===== src/rtl/data_bus_slice.sv =====
// Registered request/response slice for the Ibex data bus.
// One outstanding transaction, with grant/response timeout abort.
module data_bus_slice #(
  parameter int unsigned TIMEOUT = 16
) (
  input  logic        clk,
  input  logic        rst,
  input  logic        s_req,
  output logic        s_gnt,
  input  logic [31:0] s_addr,
  input  logic        s_we,
  input  logic [3:0]  s_be,
  input  logic [31:0] s_wdata,
  output logic        s_rvalid,
  output logic [31:0] s_rdata,
  output logic        s_err,
  output logic        m_req,
  input  logic        m_gnt,
  output logic [31:0] m_addr,
  output logic        m_we,
  output logic [3:0]  m_be,
  output logic [31:0] m_wdata,
  input  logic        m_rvalid,
  input  logic [31:0] m_rdata,
  input  logic        m_err
);

  typedef enum logic [1:0] {
    IDLE,
    REQ,
    RSP
  } state_e;

  localparam logic [7:0] CntMax = 8'(TIMEOUT - 1);

  state_e      state_q, state_d;
  logic [7:0]  cnt_q, cnt_d;
  logic        m_req_q, m_req_d;
  logic [31:0] m_addr_q, m_addr_d;
  logic        m_we_q, m_we_d;
  logic [3:0]  m_be_q, m_be_d;
  logic [31:0] m_wdata_q, m_wdata_d;
  logic        rvalid_q, rvalid_d;
  logic        err_q, err_d;
  logic [31:0] rdata_q, rdata_d;
  logic        expired;

  assign expired = (cnt_q == CntMax);

  always_comb begin
    state_d   = state_q;
    cnt_d     = cnt_q + 8'd1;
    m_addr_d  = m_addr_q;
    m_we_d    = m_we_q;
    m_be_d    = m_be_q;
    m_wdata_d = m_wdata_q;
    rvalid_d  = 1'b0;
    err_d     = err_q;
    rdata_d   = rdata_q;
    unique case (state_q)
      IDLE: begin
        cnt_d = 8'd0;
        if (s_req) begin
          state_d   = REQ;
          m_addr_d  = s_addr;
          m_we_d    = s_we;
          m_be_d    = s_be;
          m_wdata_d = s_wdata;
        end
      end
      REQ: begin
        if (m_gnt) begin
          state_d = RSP;
          cnt_d   = 8'd0;
        end else if (expired) begin
          state_d  = IDLE;
          cnt_d    = 8'd0;
          rvalid_d = 1'b1;
          err_d    = 1'b1;
          rdata_d  = 32'd0;
        end
      end
      RSP: begin
        // the response event wins over a same-cycle timeout
        if (m_rvalid) begin
          state_d  = IDLE;
          cnt_d    = 8'd0;
          rvalid_d = 1'b1;
          err_d    = m_err;
          rdata_d  = m_rdata;
        end else if (expired) begin
          state_d  = IDLE;
          cnt_d    = 8'd0;
          rvalid_d = 1'b1;
          err_d    = 1'b1;
          rdata_d  = 32'd0;
        end
      end
      default: begin
        state_d = IDLE;
        cnt_d   = 8'd0;
      end
    endcase
    m_req_d = (state_d == REQ);
  end

  always_ff @(posedge clk) begin
    if (rst) begin
      state_q   <= IDLE;
      cnt_q     <= 8'd0;
      m_req_q   <= 1'b0;
      m_addr_q  <= 32'd0;
      m_we_q    <= 1'b0;
      m_be_q    <= 4'd0;
      m_wdata_q <= 32'd0;
      rvalid_q  <= 1'b0;
      err_q     <= 1'b0;
      rdata_q   <= 32'd0;
    end else begin
      state_q   <= state_d;
      cnt_q     <= cnt_d;
      m_req_q   <= m_req_d;
      m_addr_q  <= m_addr_d;
      m_we_q    <= m_we_d;
      m_be_q    <= m_be_d;
      m_wdata_q <= m_wdata_d;
      rvalid_q  <= rvalid_d;
      err_q     <= err_d;
      rdata_q   <= rdata_d;
    end
  end

  assign s_gnt    = s_req & (state_q == IDLE);
  assign s_rvalid = rvalid_q;
  assign s_rdata  = rdata_q;
  assign s_err    = err_q;
  assign m_req    = m_req_q;
  assign m_addr   = m_addr_q;
  assign m_we     = m_we_q;
  assign m_be     = m_be_q;
  assign m_wdata  = m_wdata_q;

endmodule


===== config.mk =====
export PLATFORM = ihp-sg13g2
export DESIGN_NAME = data_bus_slice
export DESIGN_NICKNAME = d
export VERILOG_FILES = /design/src/rtl/data_bus_slice.sv
export SDC_FILE = /design/constraint.sdc
export NUM_CORES = 1
export LEC_CHECK = 0
export ABC_AREA = 1
export BUFFER_PORTS_ARGS = -buffer_cell sg13g2_buf_2
export CAP_MARGIN = 40
export CELL_PAD_IN_SITES_DETAIL_PLACEMENT = 0
export CELL_PAD_IN_SITES_GLOBAL_PLACEMENT = 1
export CORE_MARGIN = 20
export CORE_UTILIZATION = 41
export DETAILED_ROUTE_END_ITERATION = 8
export GPL_TIMING_DRIVEN = 1
export PLACE_DENSITY_LB_ADDON = 0.1
export SYNTH_ARGS = -nofsm -noshare
export SYNTH_HDL_FRONTEND = slang
export SYNTH_SLANG_ARGS = --single-unit

===== constraint.sdc =====
create_clock -name clk -period 2.5 [get_ports clk]
set_input_delay 0.5 -clock clk [delete_from_list [all_inputs] [get_ports clk]]
set_output_delay 0.5 -clock clk [all_outputs]
set_load 0.02 [all_outputs]

==> flow_summary.toml, run 1 <==
[run_status]
outcome = "finished, violations left"
failed_checks = "max-fanout violations"

[hold_path]
timing.hold.worst.start = "cnt_q[0]"
hold_class = "flip-flop to flip-flop"

[floorplan]
row_count = 38
fp.dieW_um = 188.0
taps = 0
placeableCoreArea_um2 = 21240
floorplan.initialDensity_pct = 42.30
top_level_ports = 212
dieArea_um2 = 35350
die_height_um = 188.0

[sta]
timing.final.hold_violations = 0
timing.setup.tns_ns = 0
worst-slew-pin-transition_ns = 0.2672
rsz0062_at_grt = "no"
slew_headroom_pct = 89.34
min_period_over_period_pct = 59.86
post-route-min-period_ns = 1.497
setup_viol = 0
finalWorstSetupSlack_ns = 1.003
max_freq_ghz = 0.6682
pins_over_their_fanout_limit = 1
clock_skew_ns = 0.004614
report.final.slew_viol_count = 0

[global_route]
global_route.overflow_total = 0
global_route_wire_length_before_repair_um = 31690
grt_use_total_pct = 7.896
grt_max_degree = 17
first_global_vias = 4708
antenna_found_initial = 0

[setup_path]
end_kind = "primary output"
timing.critical_path.from = "state_q[0]"
timing.critical_path.from_type = "flip-flop"
critical_path.n_buffers_inverters = 3
critical-path-slowest-cell = "dfrbpq_1"
max_stage_delay_ns = 0.19
r2r_start = "cnt_q[0]"
worst_ep_required_time_ns = 2.00
cpMostUsedCell = "inv_1"
crit_chain = "inv_1, nand3_1, inv_1, buf_2"
critical-path-top-delay-family = "buffers and inverters"
critPathArrivalTime_ns = 1.00
critical_path_peak_fanout = 5
criticalPathCategory = "flip-flop to primary output"

[clock_network]
ctsLongestPathBuffers = 3
post_cts_resized = 0
cts_inserted_buffers = 49
cts_root_buf = "buf_8"
tritoncts = "done"
cts_sinks = 113
cts_setup_buffers = 0
holdBufCountCts = 0
cts.reportedPaths.clkPinSlew_ns = 0.02
clk-insertion-delay-late_ns = 0.36
cts_htree_levels = 5

[route]
metal3_wirelength_um = 9337
drt-metal2-wl_um = 11320
detail_route.iter0.violations = 130
count_of_antenna_violating_nets_left_after_detailed_routing = 0
detail_route.vias_per_cell = 4.705
metal4WireLength_um = 79
detail_route.first_pass.iterations = 4
drt-wirelength-per-cell_um = 22.64
drcViolationCount = 0
wirelength_um = 20740
detailroute.via_count = 4310

[logic_synthesis]
yosys_register_bits = 113
netlist_top_cells_area = "dfrbpq_1, a21oi_1, o21ai_1, inv_1, a21oi_2"
syn_inst = 513
yosysUniqueCellTypes = 18
syn-mean-instance-area_um2 = 17.51
synth.cell_area_um2 = 8983
synth.cells.most_frequent = "dfrbpq_1, inv_1, a21oi_1, o21ai_1, nand2_1"
yosysSeqAreaShare_pct = 61.62
synth_top_area_cell = "dfrbpq_1"
post-synth-top-count-cell = "dfrbpq_1"
dominantRegCellSynth = "dfrbpq_1"
synthesis.yosys.warnings = 1
netlist.area_leader.share_pct = 61.62

[final_layout]
syn_to_final_growth_pct = 48.62
ff_latch_area_um2 = 5536
final_net_count = 1010
n_antenna_cell = 0
share_of_layout_cells_above_drive_strength_1_pct = 35.59
fillerInstances = 1097
multi_input_comb_area_um2 = 2664

[job]
max_cap_violations = 0

[placement]
gp_routability_congestion = 0.6049
numPortBuffers = 211
dp_worst_setup_slack_ns = 0.7977
hpwlAfterDp_um = 17000

[power]
vdd_ir_drop_max_mv = 4.476
p_per_area_nw_per_um2 = 420.5
share_clk_of_total_power_pct = 46.7
design_power_total_mw = 5.614
p_int_mw = 4.633
comb_power_share_pct = 6.8
switching_power_total_mw = 0.9802
share_seq_of_total_power_pct = 46.5
leakagePower_nw = 587.8
power.share.switching_pct = 17.46
[kinds of logic after synthesis]
logic type,count (synthesis),share of synthesized area [%]
AOI/OAI and AO/OA,177,19.63
and+or+nand+nor,102,10.02
buffers and inverters,120,8.645
DFF,113,61.62
other,1,0.08079
[metal layers]
layer / vias to the layer above / track usage (%) / part of all wire [%]
Metal1: 2426 / - / -
Metal2: 1863 / 19.53 / 55
Metal3: 21 / 12.78 / 45
Metal4: 0 / 0 / 0.38
Metal5: - / 0 / 0
[placed cells by master (no fill, tap or decap)]
master    synthesis  layout
dfrbpq_1        113     113
o21ai_1          72      72
a21oi_2          29      29
buf_2             7     211
nor2_2            2       2
nor3_2            1       1
or2_1             1       1
buf_16            0      16
nand2_1          40      40
a21oi_1          76      76
nor2_1           13      13
buf_1            23      49
tiehi             1     113
buf_8             3      33
nor3_1            9       9
nand3_1           3       3
nand2_2          33      33
inv_1            86     101
inv_2             1       1
[path summary, 6_finish.rpt]
kind         depth (start not counted)           to  slack [ns]
min                                  1     cnt_q[0]        0.28
max                                  4        s_gnt        1.00
max reg2reg                          9  s_rdata[29]        1.07
min reg2reg                          1     cnt_q[0]        0.28
[sequential cells by signal, summed over array words and instances, names as in the netlist]
name and count:
m_we 1, m_be 4, cnt_q 8, s_rdata 32, m_wdata 32, state_q 2, m_addr 32, s_rvalid 1
s_err 1
[cell type report]
class,count,area share [%]
inverter,87,3.561
timing repair buffer,260,17.00
sequential,113,41.46
clock inverter,15,0.6116
tie,113,6.143
clock buffer,49,11.27
multi-input combinational,279,19.95
[power by group through the flow]
| stage | Combinational (mW) | Clock (mW) | Sequential (mW) |
|---|---|---|---|
| 3_3_place_gp | 0.377 | 0 | 2.63 |
| 5_1_grt | 0.423 | 2.75 | 2.62 |
| 3_5_place_dp | 0.382 | 0 | 2.63 |
| 6_report | 0.382 | 2.62 | 2.61 |
| 4_1_cts | 0.385 | 2.65 | 2.61 |
| 2_1_floorplan | 0.136 | 0 | 2.68 |
[through the flow]
step,utilization (%),instance area [µm²],std cells,hold slack [ns]
6_report,62.87,13350,916,0.2800
2_1_floorplan,-,9796,625,0.2590
3_5_place_dp,55.40,11760,852,0.2778
3_3_place_gp,55.40,11760,852,0.2728
4_1_cts,62.87,13350,916,0.2837
5_1_grt,62.87,13350,916,0.2951
(Power assumes the default switching activity.)
==> run 2, diff against run 1 <==
--- a/config.mk
+++ b/config.mk
@@ -11,7 +11,7 @@
 export CELL_PAD_IN_SITES_DETAIL_PLACEMENT = 0
 export CELL_PAD_IN_SITES_GLOBAL_PLACEMENT = 1
 export CORE_MARGIN = 20
-export CORE_UTILIZATION = 41
+export CORE_UTILIZATION = 38
 export DETAILED_ROUTE_END_ITERATION = 8
 export GPL_TIMING_DRIVEN = 1
 export PLACE_DENSITY_LB_ADDON = 0.1
==> constraint.sdc (replaced) <==
create_clock -name clk -period 1.4 [get_ports clk]
set_input_delay 0.28 -clock clk [delete_from_list [all_inputs] [get_ports clk]]
set_output_delay 0.28 -clock clk [all_outputs]
set_load 0.02 [all_outputs]
==> flow_summary.toml, run 2 (synthesized netlist as in run 1, its figures left out) <==
[run_status]
outcome = "finished, violations left"
failed_checks = "max-fanout violations"

[sta]
timing.hold.ws_ns = 0.1057
finalWorstSetupSlack_ns = 0.06035
min_period_over_period_pct = 95.69
report.final.slew_viol_count = 0
max_freq_ghz = 0.7465
worst-slew-pin-transition_ns = 0.2639
pins_over_their_fanout_limit = 1
timing.final.hold_violations = 0
clock_skew_ns = 0.006521
slew_headroom_pct = 89.47
rsz0062_at_grt = "no"
setup_viol = 0
timing.setup.tns_ns = 0
post-route-min-period_ns = 1.340

[route]
count_of_antenna_violating_nets_left_after_detailed_routing = 0
drcViolationCount = 0
drt-wirelength-per-cell_um = 22.83
wirelength_um = 21210
detail_route.iter0.violations = 148
detailroute.via_count = 4305
detail_route.vias_per_cell = 4.634
detail_route.first_pass.iterations = 4

[final_layout]
final_net_count = 1023
layout_cells_excl_fill = 929
n_antenna_cell = 0
share_of_layout_cells_above_drive_strength_1_pct = 36.38
layout_commonest_cell = "buf_2"
fillerInstances = 1246
ff_latch_area_um2 = 5538
layout_common_cells = "buf_2, tiehi, dfrbpq_1, inv_1, a21oi_1"
multi_input_comb_area_um2 = 2664
syn_to_final_growth_pct = 50.39
final_cell_area_um2 = 13510
finish.utilization_pct = 59.85

[placement]
placedCellCount = 861
dp_area_um2 = 11850
dp_worst_setup_slack_ns = 0.1374
gp_routability_congestion = 0.5678
numPortBuffers = 211
hpwlAfterDp_um = 17140

[setup_path]
criticalPathCategory = "flip-flop to primary output"
critical-path-slowest-cell = "dfrbpq_2"
cpMostUsedCell = "buf_8"
critical_path_peak_fanout = 8
critPathArrivalTime_ns = 1.06
r2r_end = "s_rdata[3]"
max_stage_delay_ns = 0.19
timing.critical_path.from = "state_q[1]"
timing.reg2reg.worst_path_depth = 8
rrSetupSlack_ns = 0.17
end_kind = "primary output"
timing.critical_path.from_type = "flip-flop"
worst_ep_required_time_ns = 1.12
critical_path.n_buffers_inverters = 5
crit_chain = "inv_1, nand3_1, buf_8, buf_8, inv_1, buf_8"
r2r_start = "cnt_q[0]"
critical-path-top-delay-family = "buffers and inverters"

[clock_network]
cts_root_buf = "buf_8"
cts_inserted_buffers = 49
tritoncts = "done"
cts.reportedPaths.clkPinSlew_ns = 0.02
clk-insertion-delay-late_ns = 0.36
ctsLongestPathBuffers = 3
cts_sinks = 113
cts_htree_levels = 5

[floorplan]
taps = 0
placeableCoreArea_um2 = 22570
fp.dieW_um = 193.8
floorplan.initialDensity_pct = 39.80
top_level_ports = 212
dieArea_um2 = 37540
row_count = 39
die_height_um = 193.8

[power]
vdd_ir_drop_max_mv = 15.22
leakagePower_nw = 653.2
design_power_total_mw = 10.10
p_per_area_nw_per_um2 = 747.3

[hold_path]
hold_class = "input pin to flip-flop"
worstHoldEndpoint = "s_rdata[1]"
timing.hold.worst.start = "m_rdata[1]"
hold_path_depth = 3

[global_route]
global_route.overflow_total = 0
global_route_wire_length_before_repair_um = 31270
grt_use_total_pct = 7.518
grt_max_degree = 17
antenna_found_initial = 0
first_global_vias = 4696

[job]
max_cap_violations = 0
-- run 2: timing repair --
| action | in CTS | in global routing |
|---|---|---|
| gates resized for setup | 1 | 5 |
| setup buffers | 1 | 3 |
| hold buffers | 0 | 0 |
| gates cloned | 0 | 0 |
| setup endpoints to repair | 1 | 1 |
| pin swaps | 1 | 1 |
-- run 2: worst max path at each step --
stage / depth (start not counted) / to
finish: 6 / s_gnt
global route: 6 / s_gnt
CTS: 6 / s_gnt
detailed placement: 7 / s_rdata[3]
global placement: 7 / s_rdata[5]
floorplan: 6 / s_gnt
-- run 2: power breakdown --
group | internal (mW) | switching [mW] | total (mW)
Combinational | 0.280 | 0.426 | 0.707
Sequential | 4.61 | 0.0570 | 4.66
Clock | 3.41 | 1.32 | 4.73
-- run 2: layer usage --
layer / wire length (µm) / track usage, % / part of all wire, % / vias up
Metal1: - / - / - / 2440
Metal2: 11320 / 18.47 / 53 / 1837
Metal3: 9767 / 12.26 / 46 / 28
Metal4: 126 / 0 / 0.59 / 0
Metal5: 0 / 0 / 0 / -
-- run 2: area by class of cell --
class / count / share of cell area [%]
timing repair buffer: 273 / 17.96
multi-input combinational: 279 / 19.72
clock inverter: 15 / 0.6044
tie: 113 / 6.070
inverter: 87 / 3.532
sequential: 113 / 40.99
clock buffer: 49 / 11.13
-- run 2: worst min-delay path, cell delays in order --
cell and delay [ns]:
buf_2 0.06, nand2_1 0.04, a21oi_1 0.05
==> run 3, diff against run 2 <==
--- a/config.mk
+++ b/config.mk
@@ -15,6 +15,7 @@
 export DETAILED_ROUTE_END_ITERATION = 8
 export GPL_TIMING_DRIVEN = 1
 export PLACE_DENSITY_LB_ADDON = 0.1
+export SETUP_SLACK_MARGIN = 0.02
 export SYNTH_ARGS = -nofsm -noshare
 export SYNTH_HDL_FRONTEND = slang
 export SYNTH_SLANG_ARGS = --single-unit
==> constraint.sdc (replaced) <==
create_clock -name clk -period 1.51 [get_ports clk]
set_input_delay 0.302 -clock clk [delete_from_list [all_inputs] [get_ports clk]]
set_output_delay 0.302 -clock clk [all_outputs]
set_load 0.02 [all_outputs]
==> flow_summary.toml, run 3 (synthesized netlist as in run 1, its figures left out) <==
[run_status]
outcome = "finished, violations left"
failed_checks = "max-fanout violations"

[power]
leakagePower_nw = 660.6
p_int_mw = 7.680
comb_power_share_pct = 6.9
switching_power_total_mw = 1.663
power.share.switching_pct = 17.80
vdd_ir_drop_max_mv = 8.204
share_seq_of_total_power_pct = 46.3
share_clk_of_total_power_pct = 46.9
p_per_area_nw_per_um2 = 696.1

[sta]
post-route-min-period_ns = 1.359
timing.setup.tns_ns = 0
clock_skew_ns = 0.004165
report.final.slew_viol_count = 0
setup_viol = 0
worst-slew-pin-transition_ns = 0.2436
slew_headroom_pct = 90.28
min_period_over_period_pct = 89.98
pins_over_their_fanout_limit = 1
max_freq_ghz = 0.7360
finalWorstSetupSlack_ns = 0.1513
rsz0062_at_grt = "no"
timing.final.hold_violations = 0

[placement]
gp_routability_congestion = 0.5770
dp_worst_setup_slack_ns = 0.2259
hpwlAfterDp_um = 17480
numPortBuffers = 211

[setup_path]
max_stage_delay_ns = 0.19
criticalPathCategory = "flip-flop to primary output"
critical-path-top-delay-family = "buffers and inverters"
critPathArrivalTime_ns = 1.06
worst_ep_required_time_ns = 1.21
crit_chain = "inv_1, nand3_1, buf_4, buf_1, inv_1, buf_2"
cpMostUsedCell = "inv_1"
critical_path.n_buffers_inverters = 5
end_kind = "primary output"
critical_path_peak_fanout = 5
timing.critical_path.from_type = "flip-flop"
critical-path-slowest-cell = "dfrbpq_1"

[global_route]
global_route_wire_length_before_repair_um = 31720
grt_util_metal3_pct = 12.30
global_route.overflow_total = 0
grt-busiest-layer = "Metal2"
global_route.usage.metal2_pct = 19.00
grt_use_total_pct = 7.644
antenna_found_initial = 0
grt_metal4_use_pct = 0
grt_max_degree = 17
first_global_vias = 4673

[final_layout]
layout_common_cells = "buf_2, dfrbpq_1, tiehi, inv_1, a21oi_1"
share_of_layout_cells_above_drive_strength_1_pct = 36.52
final_net_count = 1014
n_antenna_cell = 0
layout_commonest_cell = "buf_2"
syn_to_final_growth_pct = 49.42
fillerInstances = 1247

[floorplan]
placeableCoreArea_um2 = 22570
top_level_ports = 212
die_height_um = 193.8
dieArea_um2 = 37540
fp.dieW_um = 193.8
floorplan.initialDensity_pct = 39.80
taps = 0
row_count = 39

[route]
detail_route.first_pass.iterations = 4
metal3_wirelength_um = 9710
detail_route.iter0.violations = 124
drt-metal2-wl_um = 11720
drt-wirelength-per-cell_um = 23.45
detail_route.vias_per_cell = 4.688
detailroute.via_count = 4313
drcViolationCount = 0
metal4WireLength_um = 146
count_of_antenna_violating_nets_left_after_detailed_routing = 0
wirelength_um = 21580

[clock_network]
cts_inserted_buffers = 49
cts_root_buf = "buf_8"
clk-insertion-delay-late_ns = 0.36
cts_sinks = 113
tritoncts = "done"
cts.reportedPaths.clkPinSlew_ns = 0.02
cts_htree_levels = 5
holdBufCountCts = 0
ctsLongestPathBuffers = 3

[hold_path]
hold_class = "input pin to flip-flop"

[job]
max_cap_violations = 0
-- run 3: cell count changes in the layout (fill, tap and decap cells not counted) --
cell | previous run | this run
buf_1 | 52 | 44
buf_4 | 0 | 2
buf_8 | 36 | 34
buf_2 | 218 | 217
dfrbpq_2 | 1 | 0
dfrbpq_1 | 112 | 113
-- run 3: metal layers --
layer | part of all wire, % | up-vias
Metal2 | 54 | 1857
Metal5 | 0 | -
Metal4 | 0.68 | 0
Metal3 | 45 | 26
Metal1 | - | 2430
-- run 3: repair_timing --
action | 4_1_cts | 5_1_grt
resized for setup | 0 | 2
endpoints found under the setup margin | 0 | 1
setup buffers | 0 | 2
-- run 3: final cells by class --
cell class	instances	area [µm²]	share of cell area (%)
flip-flops and latches	113	5536	41.24
multi-input cells	279	2664	19.84
repair buffers	264	2341	17.44
clock buffers	49	1504	11.21
tie cells	113	820.1	6.110
inverters	87	477.2	3.555
clock inverters	15	81.65	0.6083
-- run 3: through the flow --
step	hold WS, ns	cells	util [%]	instance area [µm²]	power [mW]
floorplan	0.2590	625	-	9796	4.668
global placement	0.2727	854	52.34	11820	4.981
detailed placement	0.2761	854	52.34	11820	4.994
CTS	0.1073	918	59.37	13400	9.404
global route	0.1072	920	59.46	13420	9.648
finish	0.1285	920	59.46	13420	9.344
-- run 3: final timing paths --
path,startpoint,endpoint,slack [ns],depth (start not counted)
min reg2reg,m_wdata[26],m_wdata[26],0.28,2
min,m_rdata[14],s_rdata[14],0.13,3
max,state_q[1],s_gnt,0.15,6
max reg2reg,cnt_q[0],s_rdata[29],0.29,8
-- run 3: power by group through the flow --
stage          logic (mW)  clock network [mW]  registers, mW
2_1_floorplan       0.225                   0           4.44
3_3_place_gp        0.632                   0           4.35
3_5_place_dp        0.640                   0           4.35
4_1_cts             0.643                4.44           4.33
5_1_grt             0.713                4.60           4.34
6_report            0.641                4.38           4.32
-- run 3: worst min-delay path, stage by stage --
cell     delay (ns)
buf_2          0.06
nand2_1        0.04
a21oi_2        0.05
